$ cat src/rtl/ahb_sram_bridge.sv
// ahb_sram_bridge: AHB-Lite slave that serialises byte/halfword/word transfers onto an 8-bit synchronous SRAM.
// Optional feature macro AHB_SRAM_ERR_EN: misaligned or oversized transfers get a two-cycle ERROR response.
module ahb_sram_bridge #(
  parameter int ADDR_W = 13
) (
  input  logic              clk,
  input  logic              rst,
  input  logic              hsel,
  input  logic [1:0]        htrans,
  input  logic              hwrite,
  input  logic [2:0]        hsize,
  input  logic [31:0]       haddr,
  input  logic [31:0]       hwdata,
  input  logic              hready,
  output logic              hready_out,
  output logic [1:0]        hresp,
  output logic [31:0]       hrdata,
  output logic              sram_cs_n,
  output logic              sram_wen,
  output logic              sram_oen,
  output logic [ADDR_W-1:0] sram_addr,
  output logic [7:0]        sram_wdata,
  input  logic [7:0]        sram_rdata
);

`ifdef AHB_SRAM_ERR_EN
  typedef enum logic [2:0] {S_IDLE, S_WR, S_RD, S_RD_DONE, S_ERR1, S_ERR2} state_t;
`else
  typedef enum logic [1:0] {S_IDLE, S_WR, S_RD, S_RD_DONE} state_t;
`endif

  state_t            r_state;
  logic [ADDR_W-1:0] r_addr;
  logic [2:0]        r_n;
  logic [1:0]        r_cnt;
  logic [31:0]       r_wdata;
  logic [31:0]       r_rdbuf;
  logic [31:0]       r_hrdata;

  logic              w_accept;
  logic              w_last;
  logic [1:0]        w_lane;
  logic [1:0]        w_lanePrev;
  logic [1:0]        w_alignMask;
  logic [2:0]        w_n;
  logic [ADDR_W-1:0] w_alignAddr;
  logic [31:0]       w_wsrc;
  logic [31:0]       w_rdword;
  state_t            w_startState;
  logic              w_unused;

  // Upper address bits are ignored so the SRAM aliases across the whole bus space.
  assign w_unused = ^{htrans[0], haddr[31:ADDR_W]};

  assign w_last      = ({1'b0, r_cnt} == (r_n - 3'd1));
  assign w_lane      = r_addr[1:0] + r_cnt;
  assign w_lanePrev  = w_lane - 2'd1;
  assign w_wsrc      = (r_cnt == 2'd0) ? hwdata : r_wdata;
  assign w_accept    = hready_out & hsel & hready & htrans[1];
  assign w_alignAddr = haddr[ADDR_W-1:0] & {{(ADDR_W-2){1'b1}}, w_alignMask};
  assign sram_addr   = r_addr + ADDR_W'(r_cnt);

  always_comb begin
    w_n         = 3'd4;
    w_alignMask = 2'b00;
    case (hsize)
      3'd0: begin
        w_n         = 3'd1;
        w_alignMask = 2'b11;
      end
      3'd1: begin
        w_n         = 3'd2;
        w_alignMask = 2'b10;
      end
      default: ;
    endcase
  end

`ifdef AHB_SRAM_ERR_EN
  logic w_bad;
  assign w_bad = (hsize > 3'd2) ||
                 ((hsize == 3'd1) && haddr[0]) ||
                 ((hsize == 3'd2) && (haddr[1:0] != 2'b00));
  assign w_startState = w_bad ? S_ERR1 : (hwrite ? S_WR : S_RD);
`else
  assign w_startState = hwrite ? S_WR : S_RD;
`endif

  // The last byte of a read bypasses rd_buf so hrdata is valid in the completing cycle.
  always_comb begin
    w_rdword = r_rdbuf;
    w_rdword[{w_lane, 3'b000} +: 8] = sram_rdata;
  end

  assign hrdata = (r_state == S_RD_DONE) ? w_rdword : r_hrdata;

  always_comb begin
    hready_out = 1'b1;
    hresp      = 2'b00;
    case (r_state)
      S_WR:      hready_out = w_last;
      S_RD:      hready_out = 1'b0;
`ifdef AHB_SRAM_ERR_EN
      S_ERR1: begin
        hready_out = 1'b0;
        hresp      = 2'b01;
      end
      S_ERR2:    hresp = 2'b01;
`endif
      default: ;
    endcase
  end

  always_comb begin
    sram_cs_n  = 1'b1;
    sram_wen   = 1'b1;
    sram_oen   = 1'b1;
    sram_wdata = 8'h00;
    case (r_state)
      S_WR: begin
        sram_cs_n  = 1'b0;
        sram_wen   = 1'b0;
        sram_wdata = w_wsrc[{w_lane, 3'b000} +: 8];
      end
      S_RD: begin
        sram_cs_n = 1'b0;
        sram_oen  = 1'b0;
      end
      default: ;
    endcase
  end

  // An accept can only happen when hready_out is high, so it overrides the default completion path.
  always_ff @(posedge clk or posedge rst) begin
    if (rst) begin
      r_state  <= S_IDLE;
      r_addr   <= '0;
      r_n      <= 3'd1;
      r_cnt    <= 2'd0;
      r_wdata  <= 32'h0;
      r_rdbuf  <= 32'h0;
      r_hrdata <= 32'h0;
    end else begin
      case (r_state)
        S_WR: begin
          if (r_cnt == 2'd0) r_wdata <= hwdata;
          if (w_last) r_state <= S_IDLE;
          else        r_cnt   <= r_cnt + 2'd1;
        end
        S_RD: begin
          if (r_cnt != 2'd0) r_rdbuf[{w_lanePrev, 3'b000} +: 8] <= sram_rdata;
          if (w_last) r_state <= S_RD_DONE;
          else        r_cnt   <= r_cnt + 2'd1;
        end
        S_RD_DONE: begin
          r_hrdata <= w_rdword;
          r_state  <= S_IDLE;
        end
`ifdef AHB_SRAM_ERR_EN
        S_ERR1: r_state <= S_ERR2;
        S_ERR2: r_state <= S_IDLE;
`endif
        default: r_state <= S_IDLE;
      endcase
      if (w_accept) begin
        r_state <= w_startState;
        r_addr  <= w_alignAddr;
        r_n     <= w_n;
        r_cnt   <= 2'd0;
        r_rdbuf <= 32'h0;
      end
    end
  end

endmodule

$ cat config.mk
export PLATFORM = ihp-sg13g2
export DESIGN_NAME = ahb_sram_bridge
export DESIGN_NICKNAME = d
export VERILOG_FILES = /design/src/rtl/ahb_sram_bridge.sv
export SDC_FILE = /design/constraint.sdc
export NUM_CORES = 1
export LEC_CHECK = 0
export BUFFER_PORTS_ARGS = -buffer_cell sg13g2_buf_2
export CAP_MARGIN = 20
export CORE_UTILIZATION = 45
export CTS_BUF_LIST = sg13g2_buf_4 sg13g2_buf_8
export CTS_CLUSTER_SIZE = 6
export DETAILED_ROUTE_END_ITERATION = 10
export MAX_ROUTING_LAYER = Metal4
export PLACE_DENSITY = 0.68
export RECOVER_POWER = 50
export SYNTH_ARGS = -nofsm -noshare
export SYNTH_HDL_FRONTEND = slang
export SYNTH_SLANG_ARGS = --single-unit
$ cat constraint.sdc
create_clock -name clk -period 4.52 [get_ports clk]
set_input_delay 0.904 -clock clk [delete_from_list [all_inputs] [get_ports clk]]
set_output_delay 0.904 -clock clk [all_outputs]
set_load 0.05 [all_outputs]
==> results of run 1 <==
-- logic make-up (layout without fill, tap and decap cells) --
logic type | after synthesis | count (layout) | share of synthesized area [%]
other | 1 | 2 | 0.0642
AND/OR/NAND/NOR | 169 | 169 | 12.7
AO/OA/AOI/OAI | 77 | 77 | 6.67
XOR/XNOR | 16 | 16 | 2.05
multiplexers | 122 | 122 | 21.0
flip-flops | 116 | 116 | 50.3
buffers and inverters | 65 | 241 | 7.29
-- registers in the layout, indices dropped and copies added (netlist names) --
register / cells
r_wdata: 32
r_n: 3
r_hrdata: 32
r_state: 2
r_cnt: 2
r_addr: 13
r_rdbuf: 32
-- stage by stage --
step | instances | total power, mW | util (%) | cell area (um^2)
floorplan | 567 | 3.69 | - | 11300
global placement | 682 | 3.98 | 49.0 | 12000
detailed placement | 682 | 4.02 | 49.0 | 12000
CTS | 743 | 5.21 | 54.0 | 13200
global route | 743 | 5.42 | 54.0 | 13200
finish | 743 | 5.17 | 54.0 | 13200
-- worst register-to-register path, stage delays in order (launching register included) --
cell and delay, ps:
sg13g2_dfrbpq_1 210, sg13g2_buf_1 120, sg13g2_buf_1 140, sg13g2_nor3_1 170
sg13g2_a21oi_1 100, sg13g2_o21ai_1 100, sg13g2_nor2b_1 240, sg13g2_buf_1 180
sg13g2_buf_1 170, sg13g2_buf_1 180, sg13g2_a21oi_1 60
-- cells in the final DEF (no fill, tap or decap), drive strengths merged --
cell | Yosys | final
a21o | 2 | 2
a21oi | 42 | 42
a221oi | 3 | 3
a22oi | 15 | 15
and2 | 15 | 15
and4 | 1 | 1
buf | 54 | 218
dfrbpq | 116 | 116
inv | 11 | 23
mux2 | 114 | 114
mux4 | 8 | 8
nand2 | 72 | 72
nand2b | 15 | 15
nand3 | 12 | 12
nand3b | 1 | 1
nand4 | 10 | 10
nor2 | 14 | 14
nor2b | 25 | 25
nor3 | 3 | 3
o21ai | 15 | 15
or2 | 1 | 1
tielo | 1 | 2
xnor2 | 11 | 11
xor2 | 5 | 5
-- per-layer routing --
metal | routed length [um] | vias to the layer above | GRT usage (%)
Metal1 | - | 2395 | -
Metal2 | 11900 | 2142 | 19.6
Metal3 | 9600 | 62 | 12.5
Metal4 | 335 | 0 | 0.226
Metal5 | 0 | - | -
-- cell type report --
type,count,area [um^2]
Timing Repair Buffer,169,1440
Fill cell,1321,11300
Sequential cell,116,5680
Tie cell,2,14.5
Inverter,11,63.5
Multi-Input combinational cell,384,4790
Clock buffer,49,1160
Clock inverter,12,65.3
-- final timing paths --
| check | to | slack (ps) | cells past startpoint |
|---|---|---|---|
| setup / recovery | hrdata[23] | 1670 | 7 |
| hold / removal | r_rdbuf[19] | 300 | 2 |
| min in group asynchronous | r_hrdata[29] | 910 | 2 |
| max in group asynchronous | r_wdata[12] | 2780 | 5 |
| setup reg to reg | r_rdbuf[17] | 2720 | 10 |
| hold reg to reg | r_rdbuf[19] | 300 | 2 |
-- where the power goes --
part,internal [mW],switching (mW)
combinational,0.801,1.03
clock,0.798,0.366
sequential,2.01,0.168
==> results.md, run 1 <==
- The initial core utilization is 46.2%.
- The critical path goes through buf_1, xor2_1, nor2_1, a21o_1, mux2_1, mux2_1, buf_2.
- The fraction of final layout cells sized beyond drive strength 1 is between 20% and 30%.
- Sorting the synthesized cells by area gives the leading types as sg13g2_dfrbpq_1 50%, sg13g2_mux2_1 18%, sg13g2_nand2_1 4.6%.
- The y dimension of the die is around 190 um.
- Among all cell types in the netlist, the one instantiated most often is sg13g2_dfrbpq_1.
- Tracing the worst setup path back leads to its startpoint at r_cnt[1].
- The region available for standard cell placement spans 24500 um^2.
- In this run the static leakage power is about 800 nW.
- After legalization and detailed placement, the total HPWL measured about 16 mm.
- The worst setup timing slack at the placement stage is between 2000 and 2500 ps.
- CTS built an H-tree with a depth of 5.
- The critical path in this run is classified as reg2out.
- Clock-pin slew was measured on the worst setup and hold paths at around 20 ps.
- The clock latency reported for the late side of the worst-skew pair is around 300 ps.
- The cell that appears most often on the critical path is sg13g2_mux2_1.
- The combined global-route utilization of all metal layers is between 10% and 20%.
- The critical-path cell with the highest stage delay is sg13g2_a21o_1.
- The share of the clock period used by the worst path after layout is a little over three fifths.
- The total clock buffers created by CTS is between 40 and 50.
- The I/O pin total is about 140.
- The count of endpoints failing hold in the final timing report is 0.
- At the end of routability-driven placement, the weighted congestion stood at about 0.7.
- The detailed router placed around 4.6k vias in this run.
- The number of global-route vias before repair is 4949.
- For this run, design rule violations remaining after detail routing come to 0.
- Across the run, the number of max-cap violations was 0.
- Summed over all instances, the cell type with the most area after synthesis is sg13g2_dfrbpq_1.
- The count of buffers inserted at the top-level ports is roughly 120.
- Clock skew on the completed layout was measured at 7.73 ps.
- The kind of end point of the critical path is an output port.
- Hold timing on the final database bottoms out at a slack of 297 ps.
- Setup repair after global routing left no endpoint under its margin.
- The worst hold path belongs to the class reg2reg.
- The repair_antennas step left the layout with diodes totalling 0.
- The startpoint of the worst register-to-register path is r_cnt[0].
- The portion of synthesized cell area occupied by the leading cell type is 50.3%.
- The die span in x is approximately 190 um.
- In this run the power density over the cells is between 300 and 400 nW/um^2.
- IR analysis of the VDD net gives a maximum drop of between 0.006 and 0.007 V.
- The final reports fail on fanout limit.
- The number of gates resized after cts is 0.
- For this run, the leading register cell type out of synthesis is sg13g2_dfrbpq_1.
- TritonCTS built the clock tree.
- The maximum number of pins on one net before global-route repair is 17.
- The number of max-fanout violations in the final report is 1.
- The critical-path maximum fanout is 8.
- For the worst setup path, the data arrival time is just under 2000 ps.
- The highest clock rate is about 350 MHz.
- The run finished, with violations left.
- The number of buffers and inverters on the critical path is 2.
- The total setup buffers inserted after CTS is 0.
- The initial antenna violation count is 0.
- Setup violations remaining at the end of the flow were counted as 0.
- The data required time at the worst endpoint is 3620 ps.
- Measured against its own limit, the worst slew margin works out to just over 80%.
- The startpoint identified for the worst hold timing path is r_rdbuf[19].
- The delay of the slowest critical-path stage is between 300 and 400 ps.
- The commonest cells after synthesis are 116 x sg13g2_dfrbpq_1, 114 x sg13g2_mux2_1, 71 x sg13g2_nand2_1, 41 x sg13g2_a21oi_1, 20 x sg13g2_nor2b_1.
- The number of flip-flops and latches in the synthesized netlist is between 100 and 150.
- The number of nets at the end of the flow is 815.
- The count of nets left with antenna violations once routing finished came out at 0.
- The cell area that synthesis handed to floorplanning was ~11000 um^2.
- The count of standard-cell rows is just over 40.
- The number of max-slew violations in the final report is 0.
- The full die area is about 37000 um^2.
- CTS saw approximately 120 sinks.
- The post-cts hold buffer count is 0.
- From synthesis to final layout, the design area changed by 16.8%.
- The clock tree root buffer cell is sg13g2_buf_8.
- After technology mapping, the gate count stands at around 570.
- The category of the worst setup path launch point is a flip-flop.
- The synthesized area divided by synthesized cell count is 20.0 um^2.
- Dividing the detail-routed wire length by the instance count gives roughly 30 um.
- Broken down by cell family, the worst path's largest delay share belongs to multiplexers.
- The maximum buffer depth of the clock tree is 3.
- Setup total negative slack on the finished layout was measured at 0 ps.
- The ratio of routed vias to standard cells is roughly 6.2.
- The wire length of the first global-routing pass is about 34 mm.
- The number of well-tap cells placed is 0.
- The total iterations of the first detailed-routing run is 4.
- The time the worst path needs with I/O delays and setup is approximately 2900 ps.
- The slew of the pin with the lowest slew margin is approximately 430 ps.
- Global routing finished with a remaining overflow of 0.
- The detailed router's first-iteration violation count is around 180.
- The fraction of the yosys area taken by sequential cells is approximately 50%.
- The worst setup margin is approximately 1700 ps.
- Summed over all layers, the routed wires come to between 20 and 25 mm.
- For this run, the number of Yosys warnings is 1.
- The number of unique standard cell types used by synthesis is 33.
(Power assumes the default switching activity.)
==> inputs of run 2 (changes only) <==
Settings changed: PLACE_DENSITY 0.68 to 0.71.
Clock period 4.52 ns to 2.4 ns, I/O delays scaled along.
==> run 2 against run 1 <==
Compared with the run above: register-to-register slack lost 2000 ps; the flow still finishes with violations (fanout limit); largest cell class unchanged; critical path type unchanged; sequential cell count is the same; routed wire length is essentially flat; design area grew 0.56%.
==> results.md, run 2 (synthesis gave the netlist of run 1 again) <==
- The run finished, with violations left.
- The checks that failed: fanout limit.
- The data arrival time of the critical path is 1800 ps (-150 ps).
- The maximum buffer depth of the clock tree is 3 (unchanged).
- The count of buffers inserted at the top-level ports is 118 (unchanged).
- The final clock skew was 6.04 ps (-1.68 ps).
- Compared with the post-synthesis result, the final layout area differs by 17.5%.
- The largest voltage drop on the vdd net was 0.0117 V (+69%).
- The half-perimeter wire length of the detailed placement result is 16.4 mm (+0.53%).
- In the layout the commonest cells are 123 x sg13g2_buf_2, 116 x sg13g2_dfrbpq_1, 113 x sg13g2_mux2_1.
- The critical-path maximum fanout came to 8 (unchanged).
- The number of max-fanout violations in the final report is 1 (unchanged).
- The data required time at the worst endpoint is 1920 ps (-1700 ps).
- The cell count after placement came to 688 (+0.88%).
- The count of final setup violators is 0 (unchanged).
- The max-slew headroom at the worst pin came to 85.7% (+2.9 points).
- Leaving out fill and tap cells, the most frequent cell in the layout is sg13g2_buf_2.
- The fraction of final layout cells sized beyond drive strength 1 was 25.0% (+1.3 points).
- The non-filler instance count after layout is 749 (+0.81%).
- The category of the worst setup path launch point is a flip-flop.
- The fraction of power consumed by the clock network is 22.5% (about the same).
- The final sum of negative setup slack is 0 ps (unchanged).
- The number of well-tap cells placed is 0 (unchanged).
- The internal power component is 6.82 mW (+89%).
- The number of global-route vias before repair is 5014 (+1.3%).
- In the final layout, the registers with the most flip-flops are r_hrdata x32, r_rdbuf x32, r_wdata x32.
- The antenna diode count came to 0 (unchanged).
- The part of the power in combinational logic came to 35.6% (+0.2 points).
- The worst setup margin came to 118 ps (-1550 ps).
- After layout, the minimum clock period comes to approximately 2300 ps.
- The net switching share of the total power is 30.2% (about the same).
- The y dimension of the die is 194 um (unchanged).
- The CTS sink count is 116 (unchanged).
- The remaining number of nets flagged by the antenna check after routing is 0 (unchanged).
- The number of nets at the end of the flow is 821 (+0.74%).
- The I/O pin total is 141 (unchanged).
- The clock slew seen by the registers of the worst setup and hold paths is 20 ps (about the same).
- TritonCTS built the clock tree.
- The number of max-slew violations in the final report is 0 (unchanged).
- The critical path class is reg2out.
- The total clock buffers created by CTS is 49 (unchanged).
- The worst setup timing slack at the placement stage is 385 ps (-1650 ps).
- The post-cts hold buffer count is 0 (unchanged).
- The max-cap check violation count was 0 (unchanged).
- The remaining design rule violation count was 0 (unchanged).
- The total setup buffers inserted after CTS came to 0 (unchanged).
- The number of fill cells is 1307 (-1.1%).
- The die span in x was 194 um (unchanged).
- The count of endpoints failing hold in the final timing report is 0 (unchanged).
- The reg2reg setup slack is 690 ps (-2030 ps).
- The worst-case reg-to-reg path depth is 9 (-1).
- The global placer's final weighted congestion came to 0.655 (-6.1%).
- The portion of total power attributed to sequential cells is 41.9% (-0.2 points).
- The total iterations of the first detailed-routing run is 4 (unchanged).
- The share of the clock period used by the worst path after layout is between 90% and 100%.
- The initial antenna violation count is 0 (unchanged).
- The full die area is 37400 um^2 (unchanged).
- The core region area came to 24500 um^2 (unchanged).
- The initial core utilization came to 46.2% (unchanged).
- The wire length of the first global-routing pass is 33.8 mm (+0.43%).
- The maximum number of pins on one net before global-route repair is 17 (unchanged).
- The type of the tightest min-delay check is reg2reg.
- The wire length per cell after detailed routing is 29.1 um (-0.83%).
- The area of all placed cells without fillers is 13300 um^2 (+0.56%).
- The vias after detailed routing came to 4639 (+0.87%).
- The power dissipated by switching net loads is 2.95 mW (+89%).
- The number of stages on the worst hold path is 2 (unchanged).
- The global-route congestion overflow total was 0 (unchanged).
- The deepest level of the CTS H-tree is 5 (unchanged).
- Setup repair after global routing could not meet its margin everywhere.
- The count of standard-cell rows is 41 (unchanged).
- The slew of the pin with the lowest slew margin is 359 ps (-72.0 ps).
- The clock latency reported for the late side of the worst-skew pair is 300 ps (about the same).
- The leakage component of the power is 797 nW (-0.19%).
- The detailed router's first-iteration violation count is 212 (+16%).
- The final wirelength is 21.8 mm (about the same).
- The ratio of total power to cell area is 735 nW/um^2 (+88%).
- The ratio of routed vias to standard cells was 6.19 (about the same).
- The root buffer cell chosen for the clock tree is sg13g2_buf_8.
- The cell area after placement is 12100 um^2 (+0.47%).
- STA classifies the critical path endpoint as an output port.
- The highest clock rate is between 400 and 500 MHz.
- The combined global-route utilization of all metal layers is 10.9% (-0.022 points).
- The number of gates resized after cts is 0 (unchanged).
==> run 2: worst max-delay path, stage by stage, from the launching register on <==
cell and delay [ps]:
sg13g2_dfrbpq_1 260, sg13g2_buf_2 180, sg13g2_xnor2_1 160, sg13g2_buf_4 220, sg13g2_mux4_1 270, sg13g2_nand2_1 60, sg13g2_nand4_1 110, sg13g2_and2_1 120
sg13g2_buf_2 140
==> run 2: worst paths after layout <==
| check | to | startpoint |
|---|---|---|
| worst max-delay path | sram_wdata[5] | r_cnt[0] |
| worst min-delay path | r_rdbuf[30] | r_rdbuf[30] |
| worst max register to register | r_rdbuf[15] | r_cnt[0] |
| worst min register to register | r_rdbuf[30] | r_rdbuf[30] |
| max in group asynchronous | r_hrdata[5] | rst |
| min in group asynchronous | r_addr[12] | rst |
==> run 2: per-stage QoR <==
step / util, % / power, mW / hold slack [ps]
2_1_floorplan: - / 6.95 / 273
5_1_grt: 54.3 / 10.2 / 312
3_3_place_gp: 49.2 / 7.51 / 285
4_1_cts: 54.2 / 9.82 / 297
6_report: 54.3 / 9.77 / 296
3_5_place_dp: 49.2 / 7.60 / 291
==> run 2: layout make-up <==
class	count	area, um^2	area share [%]
timing repair buffer	175	1500	11.3
clock buffer	49	1160	8.70
clock inverter	12	65.3	0.492
sequential	116	5680	42.8
multi-input combinational	384	4800	36.1
inverter	11	63.5	0.478
tie	2	14.5	0.109
==> run 2: power groups by stage <==
| stage | sequential (mW) | combinational [mW] | clock, mW |
|---|---|---|---|
| final | 4.10 | 3.48 | 2.19 |
| after global routing | 4.16 | 3.73 | 2.32 |
| after CTS | 4.10 | 3.50 | 2.22 |
| after detailed placement | 4.11 | 3.48 | 0 |
| after global placement | 4.08 | 3.43 | 0 |
| after floorplan | 3.99 | 2.96 | 0 |
==> run 2: routing by layer <==
metal | vias up | global-route usage [%] | wire length (um)
Metal1 | 2409 | - | -
Metal2 | 2144 | 19.4 | 11700
Metal3 | 86 | 12.6 | 9710
Metal4 | 0 | 0.274 | 438
Metal5 | - | - | 0
==> inputs of run 3 (changes only) <==
Settings changed: CORE_UTILIZATION 45 to 51, PLACE_DENSITY 0.71 to 0.79, RECOVER_POWER 50 to 100.
==> run 3 against run 2 <==
Compared with the run above: the flow still finishes with violations (fanout limit); global-route usage up 1.1 points; total power decreased by 0.82%; setup slack got worse by 18 ps; maximum frequency fell by 0.79%; first-iteration DRC count is 2.4% higher; combinational power fell by 2%; core utilization increased by 6.0 points; clock skew is 3.2 ps higher; sequential share of layout area up 0.36 points; sequential power about the same; routed wire length is 1.9% lower; largest power group unchanged.
==> results.md, run 3 (synthesis gave the netlist of run 1 again) <==
- The flow ran to the end, but the final reports show violations.
- The checks that failed: fanout limit.
- The remaining design rule violation count is 0 (unchanged).
- The highest clock rate is 435 MHz (-0.79%).
- The startpoint of the worst register-to-register path is r_state[0].
- The antenna diode count is 0 (unchanged).
- The critical-path maximum fanout is 8 (unchanged).
- The type of the tightest min-delay check is reg2reg.
- The ratio of total power to cell area is 735 nW/um^2 (about the same).
- The deepest level of the CTS H-tree is 5 (unchanged).
- The remaining number of nets flagged by the antenna check after routing is 0 (unchanged).
- The time the worst path needs with I/O delays and setup is 2300 ps (+18.3 ps).
- The worst hold path begins at r_rdbuf[20].
- The library cells used most frequently in the layout, excluding fill and tap cells, are 116 x sg13g2_dfrbpq_1, 114 x sg13g2_mux2_1, 89 x sg13g2_buf_2.
- The number of fill cells is 1109 (-15%).
- The capture endpoint of the worst hold path is r_rdbuf[20].
- The number of max-slew violations in the final report is 0 (unchanged).
- The data required time at the worst endpoint is 1920 ps (about the same).
- The count of standard-cell rows was 39 (-4.9%).
- The vias after detailed routing was 4714 (+1.6%).
- The global placer's final weighted congestion is 0.655 (about the same).
- The count of buffers inserted at the top-level ports came to 118 (unchanged).
- The number of gates resized after cts is 0 (unchanged).
- The combined global-route utilization of all metal layers is 12.0% (+1.1 points).
- TritonCTS built the clock tree.
- The cell family with the largest share of critical-path delay is buffers and inverters.
- The slew of the pin with the lowest slew margin came to 393 ps (+34.7 ps).
- In this run the critical register-to-register path is captured at r_rdbuf[14].
- The delay of the slowest critical-path stage is 230 ps (-40 ps).
- The total iterations of the first detailed-routing run came to 4 (unchanged).
- The critical path goes through buf_1, xnor2_1, buf_1, mux2_1, buf_1, mux2_1, mux2_1, buf_2.
- The most frequent standard cell in the layout excluding fill and tap cells is sg13g2_dfrbpq_1.
- The category of the worst setup path launch point is a flip-flop.
- The half-perimeter wire length of the detailed placement result is 16.2 mm (-1.3%).
- The number of stages on the worst hold path came to 2 (unchanged).
- The count of final setup violators was 0 (unchanged).
- The initial antenna violation count came to 0 (unchanged).
- The number of max-fanout violations in the final report came to 1 (unchanged).
- The final clock skew is 9.28 ps (+3.24 ps).
- The largest registers in the layout are r_hrdata x32, r_rdbuf x32, r_wdata x32.
- The worst-case reg-to-reg path depth is 9 (unchanged).
- The area of all placed cells without fillers is 13200 um^2 (-0.83%).
- The clock slew seen by the registers of the worst setup and hold paths is 20 ps (about the same).
- The y dimension of the die is 184 um (-5.0%).
- The number of well-tap cells placed was 0 (unchanged).
- The final wirelength is 21.4 mm (-1.9%).
- The clock latency reported for the late side of the worst-skew pair is 300 ps (about the same).
- The cell area after placement is 12000 um^2 (-0.24%).
- The final sum of negative setup slack was 0 ps (unchanged).
- The fraction of final layout cells sized beyond drive strength 1 came to 19.1% (-5.8 points).
- The share of the clock period used by the worst path after layout is 95.9% (+0.76 points).
- The initial core utilization came to 51.7% (+5.5 points).
- The maximum buffer depth of the clock tree is 3 (unchanged).
- The layout-stage area growth over the synthesis result is 16.5%.
- The count of endpoints failing hold in the final timing report came to 0 (unchanged).
- The max-slew headroom at the worst pin is 84.3% (-1.4 points).
- STA classifies the critical path endpoint as an output port.
- The reg2reg setup slack is 520 ps (-170 ps).
- The ratio of routed vias to standard cells is 6.31 (+1.9%).
- The wire length per cell after detailed routing is 28.7 um (-1.7%).
- The critical path in this run is classified as reg2out.
- The detailed router's first-iteration violation count is 217 (+2.4%).
- The number of global-route vias before repair is 4998 (-0.32%).
- The die span in x is 184 um (-5.0%).
- The largest voltage drop on the vdd net is 0.0128 V (+9.7%).
- The clock tree root buffer cell is sg13g2_buf_8.
- The max-cap check violation count is 0 (unchanged).
- The global-route congestion overflow total is 0 (unchanged).
- The CTS sink count came to 116 (unchanged).
- The I/O pin total came to 141 (unchanged).
- The number of nets at the end of the flow is 819 (-0.24%).
- The leakage component of the power is 639 nW (-20%).
- On the critical path, the stage with the largest delay is an instance of sg13g2_dfrbpq_1.
- The data arrival time of the critical path was 1820 ps (+20 ps).
- The full die area is 33800 um^2 (-9.7%).
- The maximum number of pins on one net before global-route repair is 17 (unchanged).
- Setup repair after global routing left no endpoint under its margin.
- The core region area is 21900 um^2 (-11%).
- The total clock buffers created by CTS is 49 (unchanged).
- The worst path buffer plus inverter count is 4 (+1).
- The wire length of the first global-routing pass is 33.9 mm (+0.32%).
[run 3: cell type report]
type	count	area, um^2	share of cell area (%)
clock buffers	49	1160	8.77
clock inverters	12	65.3	0.496
inverters	11	59.9	0.455
multi-input cells	384	4780	36.3
flip-flops and latches	116	5680	43.1
tie cells	2	14.5	0.110
repair buffers	173	1420	10.8
[run 3: worst max path at each step]
stage / startpoint / to / slack, ps / cells after the start
after floorplan: r_cnt[1] / sram_addr[11] / 690 / 8
after detailed placement: r_cnt[1] / hrdata[6] / 410 / 7
after CTS: r_cnt[1] / hrdata[6] / 100 / 7
final: r_cnt[1] / hrdata[6] / 100 / 8
after global placement: r_cnt[1] / hrdata[6] / 490 / 7
after global routing: r_cnt[1] / hrdata[6] / 7 / 8
[run 3: power by group]
group | switching [mW] | total, mW | internal (mW)
clock network | 0.672 | 2.18 | 1.50
registers | 0.321 | 4.10 | 3.78
logic | 1.95 | 3.41 | 1.46
total | 2.95 | 9.69 | 6.74
[run 3: tightest hold or removal path: cells and delay by family (launching register included)]
kind | cells | cell delay, ps
AO/OA/AOI/OAI | 1 | 50
flip-flops | 1 | 170
AND/OR/NAND/NOR | 1 | 30
[run 3: stage by stage]
stage                     hold WS (ps)  worst slack [ps]  std cells  power (mW)  util, %
after floorplan                    273               689        567        6.95        -
after global placement             286               485        685        7.48     55.0
after detailed placement           290               413        685        7.60     55.0
after CTS                          295              97.3        746        9.81     60.6
after global routing               314              6.82        747        10.1     60.2
final                              299              99.5        747        9.69     60.2
[run 3: what timing repair did]
item	in CTS	in global routing
setup endpoints to repair	0	4
setup buffers	0	1
hold buffers	0	0
[run 3: layer usage]
metal | wire (um) | track usage, % | share of wire (%) | up-vias
Metal2 | 11600 | 22.6 | 54 | 2200
Metal1 | - | - | - | 2404
Metal5 | 0 | - | 0 | -
Metal3 | 9110 | 13.1 | 43 | 110
Metal4 | 656 | 0 | 3.1 | 0
